File: config.mk
export PLATFORM = ihp-sg13g2
export DESIGN_NAME = insn_prefetch_queue
export DESIGN_NICKNAME = d
export VERILOG_FILES = /design/src/rtl/insn_prefetch_queue.sv
export SDC_FILE = /design/constraint.sdc
export NUM_CORES = 1
export LEC_CHECK = 0
export ABC_AREA = 0
export BUFFER_PORTS_ARGS = -buffer_cell sg13g2_buf_4
export CAP_MARGIN = 10
export CORE_ASPECT_RATIO = 0.7
export CORE_UTILIZATION = 55
export DETAILED_ROUTE_END_ITERATION = 6
export GPL_TIMING_DRIVEN = 0
export MAX_ROUTING_LAYER = Metal4
export PLACE_DENSITY = 0.78
export SYNTH_ARGS = -nofsm -noshare
export SYNTH_HDL_FRONTEND = slang
export SYNTH_SLANG_ARGS = --single-unit
File: constraint.sdc
create_clock -name clk -period 1.8 [get_ports clk]
set_input_delay 0.18 -clock clk [delete_from_list [all_inputs] [get_ports clk]]
set_output_delay 0.18 -clock clk [all_outputs]
set_load 0.005 [all_outputs]
File: src/rtl/insn_prefetch_queue.sv
`default_nettype none
// ============================================================================
// Module   : insn_prefetch_queue
// Purpose  : Instruction fetch front end. Owns the PC, issues word reads to a
//            synchronous 1-cycle-latency instruction memory, buffers returned
//            {insn, pc} pairs in a small FIFO and presents the head entry to
//            the decoder over a valid/ready handshake. A redirect flushes all
//            buffered and in-flight fetches and restarts at the target PC.
// Ports    : clk            - clock, rising edge
//            rst            - synchronous reset, active low
//            imem_en        - memory read strobe
//            imem_addr      - memory word address (current PC)
//            imem_data      - memory read data, one cycle after imem_en
//            redirect_valid - flush and restart request
//            redirect_pc    - restart address
//            insn_valid     - head entry available
//            insn_ready     - decoder accepts head entry
//            insn_o         - head instruction (0 when empty)
//            insn_pc_o      - PC of head instruction (0 when empty)
// Revision : 1.0 - initial release
// ============================================================================
module insn_prefetch_queue #(
    parameter int                  LEN_INSN = 32,
    parameter int                  LEN_ADDR = 16,
    parameter int                  DEPTH    = 4,
    parameter logic [LEN_ADDR-1:0] RESET_PC = '0
) (
    input  logic                clk,
    input  logic                rst,
    output logic                imem_en,
    output logic [LEN_ADDR-1:0] imem_addr,
    input  logic [LEN_INSN-1:0] imem_data,
    input  logic                redirect_valid,
    input  logic [LEN_ADDR-1:0] redirect_pc,
    output logic                insn_valid,
    input  logic                insn_ready,
    output logic [LEN_INSN-1:0] insn_o,
    output logic [LEN_ADDR-1:0] insn_pc_o
);

    localparam int c_PTR_W = $clog2(DEPTH);
    localparam int c_CNT_W = c_PTR_W + 1;
    // One extra bit so count + inflight can never overflow the compare.
    localparam logic [c_CNT_W:0] c_DEPTH = (c_CNT_W + 1)'(DEPTH);

    logic [LEN_ADDR-1:0] r_pc;
    logic [LEN_ADDR-1:0] r_inflight_pc;
    logic                r_inflight;
    logic [c_CNT_W-1:0]  r_count;
    logic [c_PTR_W-1:0]  r_rd_ptr;
    logic [c_PTR_W-1:0]  r_wr_ptr;
    logic [LEN_INSN-1:0] r_fifo_insn [DEPTH];
    logic [LEN_ADDR-1:0] r_fifo_pc   [DEPTH];

    logic                w_issue;
    logic                w_push;
    logic                w_pop;
    logic                w_nonempty;
    logic [c_CNT_W:0]    w_occupancy;

    // Reserve a slot for every outstanding fetch so a returning word always
    // has room; this is what makes a push into a full FIFO impossible.
    assign w_occupancy = {1'b0, r_count} + {{c_CNT_W{1'b0}}, r_inflight};
    assign w_issue     = rst & ~redirect_valid & (w_occupancy < c_DEPTH);
    assign w_push      = r_inflight & ~redirect_valid;
    assign w_nonempty  = (r_count != '0);
    assign w_pop       = w_nonempty & insn_ready & ~redirect_valid;

    assign imem_en     = w_issue;
    assign imem_addr   = r_pc;
    assign insn_valid  = rst & w_nonempty;
    assign insn_o      = insn_valid ? r_fifo_insn[r_rd_ptr] : '0;
    assign insn_pc_o   = insn_valid ? r_fifo_pc[r_rd_ptr]   : '0;

    // Control state
    always_ff @(posedge clk) begin
        if (!rst) begin
            r_pc          <= RESET_PC;
            r_inflight    <= 1'b0;
            r_inflight_pc <= '0;
            r_count       <= '0;
            r_rd_ptr      <= '0;
            r_wr_ptr      <= '0;
        end else if (redirect_valid) begin
            // Flush wins over push, pop and issue; returning data is dropped.
            r_pc       <= redirect_pc;
            r_inflight <= 1'b0;
            r_count    <= '0;
            r_rd_ptr   <= '0;
            r_wr_ptr   <= '0;
        end else begin
            r_inflight <= w_issue;
            if (w_issue) begin
                r_pc          <= r_pc + 1'b1;
                r_inflight_pc <= r_pc;
            end
            if (w_push) begin
                r_wr_ptr <= r_wr_ptr + 1'b1;
            end
            if (w_pop) begin
                r_rd_ptr <= r_rd_ptr + 1'b1;
            end
            case ({w_push, w_pop})
                2'b10:   r_count <= r_count + 1'b1;
                2'b01:   r_count <= r_count - 1'b1;
                default: r_count <= r_count;
            endcase
        end
    end

    // Entry storage; contents are only observable through a valid head.
    always_ff @(posedge clk) begin
        if (rst && w_push) begin
            r_fifo_insn[r_wr_ptr] <= imem_data;
            r_fifo_pc[r_wr_ptr]   <= r_inflight_pc;
        end
    end

endmodule
`default_nettype wire

==> metrics.md, run 1 <==
| Metric | Value |
|---|---|
| Top-Level Pins | 118 |
| Max VDD drop | a little over 5 mV |
| Startpoint types | register |
| Chip height | 194 um |
| Post-detailed-route count of antenna-violating nets | 0 |
| F_max | ~0.59 GHz |
| Vias in the first global route | 7734 |
| WL per Instance | ~29 um |
| Rel. slew slack | 87.7% |
| Detailed Route WL | 35000 um |
| Clk Latency, worst-skew pair | just under 0.3 ns |
| Non-filler instance count after layout | 1215 |
| Rows | 41 |
| Final Hold Vio Count | 0 |
| Largest area contributor in the netlist | dfrbpq_1 |
| Top-count cell post-synth | dfrbpq_1 |
| H-tree depth | 3 |
| Final-report max-slew violation count | 0 |
| CORE AREA | 35000 sq um |
| Leakage | between 800 and 900 nW |
| Final Critical Period | 1.68 ns |
| Hold-fix buffers at CTS | 0 |
| Minimum hold slack | 0.0645 ns |
| Clk_skew | 0.00572 ns |
| #FFs+latches synth | roughly 230 |
| Worst slew pin tran | ~0.3 ns |
| Register area share after synthesis | 58.0% |
| Tot GR Track Use | about 13% |
| Crit path DAT | ~1.5 ns |
| CP peak stage delay | about 0.17 ns |
| Distinct cells, synth | 32 |
| Kind of critical path | register to output pin |
| Post-layout nets | 1266 |
| Largest cells by area after synthesis | dfrbpq_1 58%, mux2_1 18%, mux4_1 9.3%, nor2b_1 2.3%, nand2_1 1.6% |
| Port-buffer cells | 116 |
| Endpoints failing setup | 0 |
| GPL Wtd Cong | just over 0.6 |
| Worst-path clk slew | 0.03 ns |
| Max Root-Sink Buffers | 3 |
| TritonRoute pass-1 iters | 4 |
| Grt ovf | 0 |
| Final worst-path cycle share | 93.5% |
| Slowest stage cell, crit path | dfrbpq_1 |
| DR iter-0 viols | roughly 250 |
| Post-synthesis area per instance | 25.5 sq um |
| Critical path's most frequent cell | buf_4 |
| Ordered list of cells on the worst path | buf_4 -> buf_4 -> nand3_1 -> nand3_1 -> buf_4 -> buf_8 -> inv_4 -> buf_8 -> buf_4 -> buf_2 -> buf_4 -> buf_4 |
| CTS tree | done |
| Die area | 50600 sq um |
| Power Density | 508 nW/um^2 |
| Vias per std cell | 5.48 |
| Top Family by Delay on Critical Path | buffers and inverters |
| Critical path endpoint category | output pin |
| HP Class | primary input to register |
| DRC Markers | 0 |
| Design Power | 12.9 mW |
| CP bufs+invs | 10 |
| Fillers | 1388 |
| Gate Count Post-Synth | 774 |
| Initial antenna violation count | 0 |
| Worst-path fanout max | 8 |
| Layout cell share with drive strength beyond 1 | 19.7% |
| Inserted Clock Buffers | 39 |
| Top cell type's share of synthesized area | roughly 58% |
| Synth cell count leaders | 234 x dfrbpq_1, 199 x mux2_1, 50 x nor2b_1 |
| Hpwl dp | 26800 um |
| Status | completed |
| Worst path required time | 1.62 ns |
| Synth warn | 1 |
| Tapcells inserted | 0 |
| Max-fanout violation count | 0 |
| Antenna Cells | 0 |
| Area growth from synthesis to layout | 28.5% |
| Sink Count | between 200 and 250 |
| MaxCap Viol Count | 0 |
| Mapped cell area | approximately 20000 sq um |
| Global-route wire length before repair | roughly 54000 um |
| Most used DFF post-synth | dfrbpq_1 |
| Placed cell count | 1172 |
| DR vias | approximately 6700 |
| Largest net degree at the start of global routing | 9 |
| Die Span X | 261 um |
| Starting Density | 56.4% |
| Root Driver | buf_8 |
==> layer usage <==
layer,share of wire [%],up-vias,global-route usage [%],wire length [um]
Metal2,50,2949,20.7,17700
Metal4,1.3,0,0.343,448
Metal3,48,61,16.5,16900
Metal1,-,3652,-,-
Metal5,0,-,-,0
==> placed cells by master (no fill, tap or decap), types with 18 or more instances in the layout <==
cell	Yosys	layout
mux2_1	199	199
mux4_1	48	48
nor2b_1	50	48
buf_2	20	33
buf_16	0	33
buf_1	20	43
nand2_1	44	44
buf_4	9	134
a21oi_1	31	31
dfrbpq_1	234	234
tiehi	1	234
nand3_1	18	18
buf_8	12	26
==> through the flow <==
| step | setup TNS, ns | util [%] | worst slack [ns] | area, sq um |
|---|---|---|---|---|
| after global routing | -0.00671 | 72.4 | -0.00671 | 25400 |
| after CTS | 0 | 72.2 | 0.00164 | 25300 |
| after global placement | 0 | 66.0 | 0.252 | 23100 |
| after floorplan | 0 | - | 0.652 | 21400 |
| after detailed placement | -19.18 | 67.0 | -0.271 | 23500 |
| final | 0 | 72.4 | 0.116 | 25400 |
==> worst min-delay path: cells and delay by family <==
kind	cells	cell delay, ns
buffers and inverters	1	0.06
AO/OA/AOI/OAI	1	0.05
AND/OR/NAND/NOR	1	0.03
==> power breakdown <==
part	internal, mW	total [mW]	switching (mW)
logic	0.533	0.812	0.279
registers	7.45	7.57	0.122
clock network	3.02	4.52	1.50
==> cell type report <==
cell class	count	area [sq um]	share of cell area [%]
Buffer	61	755	2.97
Clock buffer	42	1710	6.73
Inverter	10	59.9	0.236
Multi-Input combinational cell	468	7490	29.5
Sequential cell	234	11500	45.2
Tie cell	234	1700	6.69
Timing Repair Buffer	166	2200	8.68
==> flip-flops by register name (all words and copies together) (netlist names), named ones only <==
name and count:
imem_addr 16, r_count 3, r_fifo_insn 128, r_fifo_pc 64, r_inflight 1, r_inflight_pc 16, r_rd_ptr 2, r_wr_ptr 2
==> final timing paths <==
path / start / endpoint / slack [ns] / cells after the start
setup / recovery: r_inflight / imem_en / 0.12 / 12
hold / removal: redirect_pc[9] / imem_addr[9] / 0.06 / 3
setup reg to reg: r_inflight / r_fifo_insn[2][24] / 0.13 / 9
hold reg to reg: r_fifo_insn[1][21] / r_fifo_insn[1][21] / 0.31 / 1
==> kinds of logic after synthesis <==
family                 synth area share [%]
flip-flops                             58.0
other                                0.0367
AND/OR/NAND/NOR                        7.28
AO/OA/AOI/OAI                          2.21
XOR/XNOR                              0.735
multiplexers                           27.6
buffers and inverters                  4.05
==> repair_timing <==
item                       4_1_cts  5_1_grt
setup buffers                    0        1
gates resized for setup         29       20
pin swaps                        0        1
setup endpoints to repair      100       66
Note: power is estimated with default switching activity, not from simulation.
==> run 2, diff against run 1 <==
- ABC_AREA: 0 -> 1
- BUFFER_PORTS_ARGS: -buffer_cell sg13g2_buf_4 -> -buffer_cell sg13g2_buf_2
- MAX_ROUTING_LAYER: Metal4 -> not set
==> metrics.md, run 2 <==
| Metric | Value |
|---|---|
| DRC Markers | 0 |
| #FFs+latches synth | 234 |
| Post-detailed-route count of antenna-violating nets | 0 |
| Worst-path fanout max | 8 |
| Inserted Clock Buffers | 39 |
| Register area share after synthesis | 57.3% |
| DR vias | 9959 |
| Distinct cells, synth | 25 |
| Synth cell count leaders | 234 x dfrbpq_1, 226 x a21oi_1, 163 x o21ai_1 |
| CORE AREA | 35300 sq um |
| Endpoints failing setup | 0 |
| Fillers | about 1600 |
| WL per Instance | 27.1 um |
| Worst slack, placed | -0.634 ns |
| Root Driver | buf_8 |
| Area growth from synthesis to layout | 26.7% |
| Layout cell share with drive strength beyond 1 | 13.3% |
| Worst Slack Setup Final | 0.115 ns |
| Kind of critical path | register to output pin |
| Max VDD drop | 8.41 mV |
| Placed cell count | 1710 |
| CP peak stage delay | 0.21 ns |
| Number of flip-flops in the largest register | 128 |
| CP bufs+invs | 5 |
| GPL Wtd Cong | roughly 0.51 |
| Metal3 WL post-DR | 23500 um |
| Crit path DAT | 1.50 ns |
| Post-synthesis area per instance | 15.7 sq um |
| Minimum hold slack | between 0.06 and 0.07 ns |
| Metal4 routed WL | 1590 um |
| Detailed Route WL | ~48000 um |
| Reg-to-Reg Start | imem_addr[1] |
| CTS tree | done |
| TritonRoute pass-1 iters | 5 |
| Post-layout nets | 1809 |
| Die area | 51200 sq um |
| Clk Latency, worst-skew pair | 0.29 ns |
| Largest area contributor in the netlist | dfrbpq_1 |
| Sink Count | 234 |
| Top cell type's share of synthesized area | 57.3% |
| Startpoint types | register |
| Tapcells inserted | 0 |
| Final-report max-slew violation count | 0 |
| Tot GR Track Use | 12.0% |
| Most used DFF post-synth | dfrbpq_1 |
| Reg-to-reg slack, setup | 0.12 ns |
| Starting Density | a little under three fifths |
| Worst path required time | 1.62 ns |
| Worst-path clk slew | 0.03 ns |
| Non-filler instance count after layout | 1758 |
| Power Density | between 500 and 600 nW/um^2 |
| Top-Level Pins | 118 |
| Mapped cell area | 20000 sq um |
| Most common cell after layout, fill and taps aside | tiehi |
| Rows | 41 |
| Chip height | just under 200 um |
| Top-count cell post-synth | dfrbpq_1 |
| Register name with the most flops | r_fifo_insn |
| Top Family by Delay on Critical Path | buffers and inverters |
| Wl on Metal2 | 22600 um |
| Port-buffer cells | between 100 and 150 |
| Clk_skew | 0.00675 ns |
| Largest cells by area after synthesis | dfrbpq_1 57%, a21oi_1 10%, o21ai_1 7.4%, nand2b_1 4.6%, nand2_1 4.2% |
| Leakage | 782 nW |
| Synth warn | 1 |
| Rel. slew slack | a little under 90% |
| Vias in the first global route | 10300 |
| F_max | 0.594 GHz |
| Critical path's most frequent cell | buf_2 |
| Grt ovf | 0 |
| Most frequent cells in the layout | 234 x tiehi, 232 x dfrbpq_1, 217 x a21oi_1 |
| MaxCap Viol Count | 0 |
| Final Critical Period | 1.68 ns |
| DR iter-0 viols | 601 |
| Hold_sp | imem_data[3] |
| Slowest stage cell, crit path | buf_2 |
| Vias per std cell | 5.66 |
| HP Class | primary input to register |
| Largest registers | r_fifo_insn x128, r_fifo_pc x64 |
| Global-route wire length before repair | 72600 um |
| Die Span X | 263 um |
| Critical path endpoint category | output pin |
| Initial antenna violation count | 0 |
| Status | completed |
| Layout Utilization | between 70 and 80% |
| Hpwl dp | 37000 um |
| Worst slew pin tran | 0.282 ns |
| Ordered list of cells on the worst path | inv_2 -> buf_2 -> buf_1 -> buf_2 -> nand3_1 -> a21oi_2 -> buf_2 |
| Final worst-path cycle share | between 90% and 100% |
| Final Hold Vio Count | 0 |
| Largest net degree at the start of global routing | 9 |
| Gate Count Post-Synth | roughly 1300 |
| Antenna Cells | 0 |
| H-tree depth | 3 |
| Max Root-Sink Buffers | 3 |
| Max-fanout violation count | 0 |
## run 2: final timing paths
kind	end	cells past startpoint
max	insn_pc_o[5]	7
min	r_fifo_insn[2][3]	3
max reg2reg	imem_addr[14]	11
min reg2reg	r_fifo_pc[2][15]	2
## run 2: routing by layer
metal,GRT usage [%],part of all wire (%),vias up
Metal1,-,-,5126
Metal2,26.5,47,4558
Metal3,21.9,49,270
Metal4,0.0833,3.3,5
Metal5,0,0.061,-
## run 2: stage by stage
stage | cell area (sq um) | TNS (ns) | total power [mW]
after floorplan | 21700 | 0 | 8.48
after CTS | 25200 | -0.00851 | 13.3
after detailed placement | 23400 | -82.81 | 8.75
after global routing | 25400 | -0.0439 | 13.6
final | 25400 | 0 | 13.3
after global placement | 22700 | -6.49 | 8.68
## run 2: layout make-up
class,instances,area (sq um),area share [%]
Sequential cell,234,11500,45.2
Multi-Input combinational cell,824,7220,28.5
Timing Repair Buffer,211,1900,7.48
Clock buffer,42,1710,6.74
Tie cell,234,1700,6.70
Buffer,91,691,2.73
Inverter,122,677,2.67
## run 2: cell families (layout without fill, tap and decap cells)
kind of cell | after synthesis | in the layout | synth area share, %
DFF | 234 | 234 | 57.3
and+or+nand+nor | 414 | 414 | 16.9
other | 1 | 234 | 0.0363
buffers and inverters | 217 | 466 | 6.88
AOI/OAI and AO/OA | 406 | 406 | 18.6
xor gates and xnor gates | 4 | 4 | 0.290
## run 2: where the power goes
part,internal (mW),switching [mW],total (mW)
combinational,0.386,0.486,0.872
clock,3.03,1.56,4.58
sequential,7.71,0.171,7.88
## run 2: what timing repair did
action,in CTS,in global routing
setup buffers,1,9
hold buffers,0,0
setup endpoints to repair,182,162
pin swaps,3,7
gates resized for setup,51,24
## run 2: worst reg2reg max path, stage delays in order, from the launching register on
cell and delay (ns):
dfrbpq_1 0.24, nand2_2 0.11, nor3_2 0.17, nand4_1 0.19
nor3_2 0.17, nand4_1 0.15, buf_2 0.13, nor3_2 0.12
inv_1 0.08, nand2b_2 0.04, nand3_1 0.07, a21oi_1 0.07
==> run 3, diff against run 2 <==
- CORE_ASPECT_RATIO: 0.7 -> not set
==> metrics.md, run 3 (synthesis gave the netlist of run 2 again) <==
| Metric | Value |
|---|---|
| Vias in the first global route | 10100 |
| Die area | slightly above 50000 sq um |
| Max Root-Sink Buffers | 3 |
| Design Power | 13.3 mW |
| Reg-to-reg slack, setup | approximately 0.14 ns |
| CP Capture Point | imem_addr[2] |
| Largest net degree at the start of global routing | 9 |
| DR iter-0 viols | 651 |
| Most common cell after layout, fill and taps aside | tiehi |
| Rel. slew slack | 88.9% |
| F_max | roughly 0.6 GHz |
| Startpoint types | primary input |
| Post-detailed-route count of antenna-violating nets | 0 |
| Vias per std cell | 5.76 |
| Reg-to-Reg Start | imem_addr[0] |
| Hpwl dp | 35000 um |
| Rows | 50 |
| Max VDD drop | roughly 13 mV |
| MaxCap Viol Count | 0 |
| Chip height | approximately 230 um |
| Setup TNS | 0 ns |
| Worst-path fanout max | 8 |
| Area growth from synthesis to layout | 26.8% |
| Register name with the most flops | r_fifo_insn |
| Antenna Cells | 0 |
| Power Density | 525 nW/um^2 |
| Global-route wire length before repair | around 70000 um |
| Final Hold Vio Count | 0 |
| Worst Slack Setup Final | 0.123 ns |
| Port-buffer cells | 115 |
| Hold-fix buffers at CTS | 0 |
| Worst slack, placed | -0.584 ns |
| Slowest stage cell, crit path | buf_1 |
| CTS tree | done |
| CORE AREA | 35900 sq um |
| H-tree depth | 3 |
| Reg-to-reg endpoint | imem_addr[15] |
| Critical path's most frequent cell | buf_1 |
| Clk Latency, worst-skew pair | 0.29 ns |
| Detailed Route WL | 45600 um |
| Leakage | 814 nW |
| Root Driver | buf_8 |
| Max-fanout violation count | 0 |
| Final Critical Period | 1.68 ns |
| DRC Markers | 0 |
| Sink Count | 234 |
| Reg2Reg Depth | 11 |
| DR vias | around 10000 |
| Critical path endpoint category | register |
| Tapcells inserted | 0 |
| Endpoints failing setup | 0 |
| Worst Setup SP | redirect_valid |
| Layout cell share with drive strength beyond 1 | 12.9% |
| Worst path required time | 1.95 ns |
| GPL Wtd Cong | 0.518 |
| WL per Instance | between 20 and 30 um |
| Number of flip-flops in the largest register | approximately 130 |
| Grt ovf | 0 |
| HP Class | primary input to register |
| Initial antenna violation count | 0 |
| Final worst-path cycle share | 93.2% |
| Final-report max-slew violation count | 0 |
| Worst-path clk slew | 0.03 ns |
| Top-Level Pins | about 120 |
| Most frequent cells in the layout | 234 x tiehi, 231 x dfrbpq_1, 223 x a21oi_1 |
| Kind of critical path | primary input to register |
| Post-layout nets | 1808 |
| Worst slew pin tran | 0.279 ns |
| Tot GR Track Use | a little under an eighth |
| Status | completed |
| Inserted Clock Buffers | 39 |
| Clk_skew | 0.00862 ns |
| Ordered list of cells on the worst path | buf_1 -> buf_1 -> nor2_2 -> inv_1 -> nor2_1 -> nand2_1 -> buf_2 -> inv_4 -> nor2_1 -> buf_4 -> buf_1 -> nand2_1 -> a21oi_1 |
| Starting Density | between 50% and 60% |
| Largest registers | r_fifo_insn x128, r_fifo_pc x64 |
| Layout Utilization | 70.6% |
| TritonRoute pass-1 iters | 5 |
| CP peak stage delay | 0.21 ns |
| Die Span X | 226 um |
| Crit path DAT | 1.83 ns |
run 3: changes by cell type in the layout (fill, tap and decap cells not counted), moves of 2 or more:
cell / previous run / this run
buf_4: 6 / 10
a21oi_1: 217 / 223
buf_2: 158 / 152
inv_2: 4 / 2
a21oi_2: 9 / 3
buf_8: 13 / 15
inv_1: 117 / 119
run 3: what timing repair did:
item,in CTS,in global routing
endpoints found under the setup margin,122,137
pin swaps,1,4
resized for setup,45,31
setup buffers,3,5
cloned,0,0
run 3: layout make-up:
type	count	area, sq um
sequential	234	11500
tie	234	1700
fill	1714	10600
inverter	122	673
clock buffer	42	1710
multi-input combinational	824	7190
buffer	92	719
timing repair buffer	209	1910
run 3: worst min path at each step:
stage                            from                  to  slack (ns)  cells after the start
CTS                     imem_data[13]  r_fifo_insn[2][13]        0.04                      3
global route            imem_data[22]  r_fifo_insn[2][22]        0.04                      3
finish                  imem_data[17]  r_fifo_insn[2][17]        0.06                      3
global placement    r_inflight_pc[12]    r_fifo_pc[2][12]        0.27                      2
detailed placement   r_inflight_pc[8]     r_fifo_pc[2][8]        0.27                      2
floorplan           r_fifo_insn[0][0]   r_fifo_insn[0][0]        0.27                      2
run 3: metal layers:
metal	vias to the layer above	track usage, %	wire length [um]
Metal2	4600	30.5	23500
Metal1	5133	-	-
Metal3	383	18.0	19400
Metal4	4	0.352	2650
Metal5	-	0	21
run 3: where the power goes:
group | switching (mW) | internal, mW
Sequential | 0.165 | 7.71
Clock | 1.56 | 3.02
Combinational | 0.475 | 0.385
Total | 2.20 | 11.1
run 3: critical path, delay by kind of cell:
family | cells | cell delay, ns
buf+inv | 7 | 0.98
compound gates | 1 | 0.11
simple gates | 5 | 0.55
run 3: stage by stage:
| step | cell area [sq um] | cells | hold WS (ns) |
|---|---|---|---|
| floorplan | 21700 | 1509 | 0.266 |
| global placement | 22700 | 1624 | 0.272 |
| finish | 25400 | 1757 | 0.0601 |
| detailed placement | 23400 | 1710 | 0.274 |
| CTS | 25200 | 1752 | 0.0407 |
| global route | 25400 | 1757 | 0.0381 |
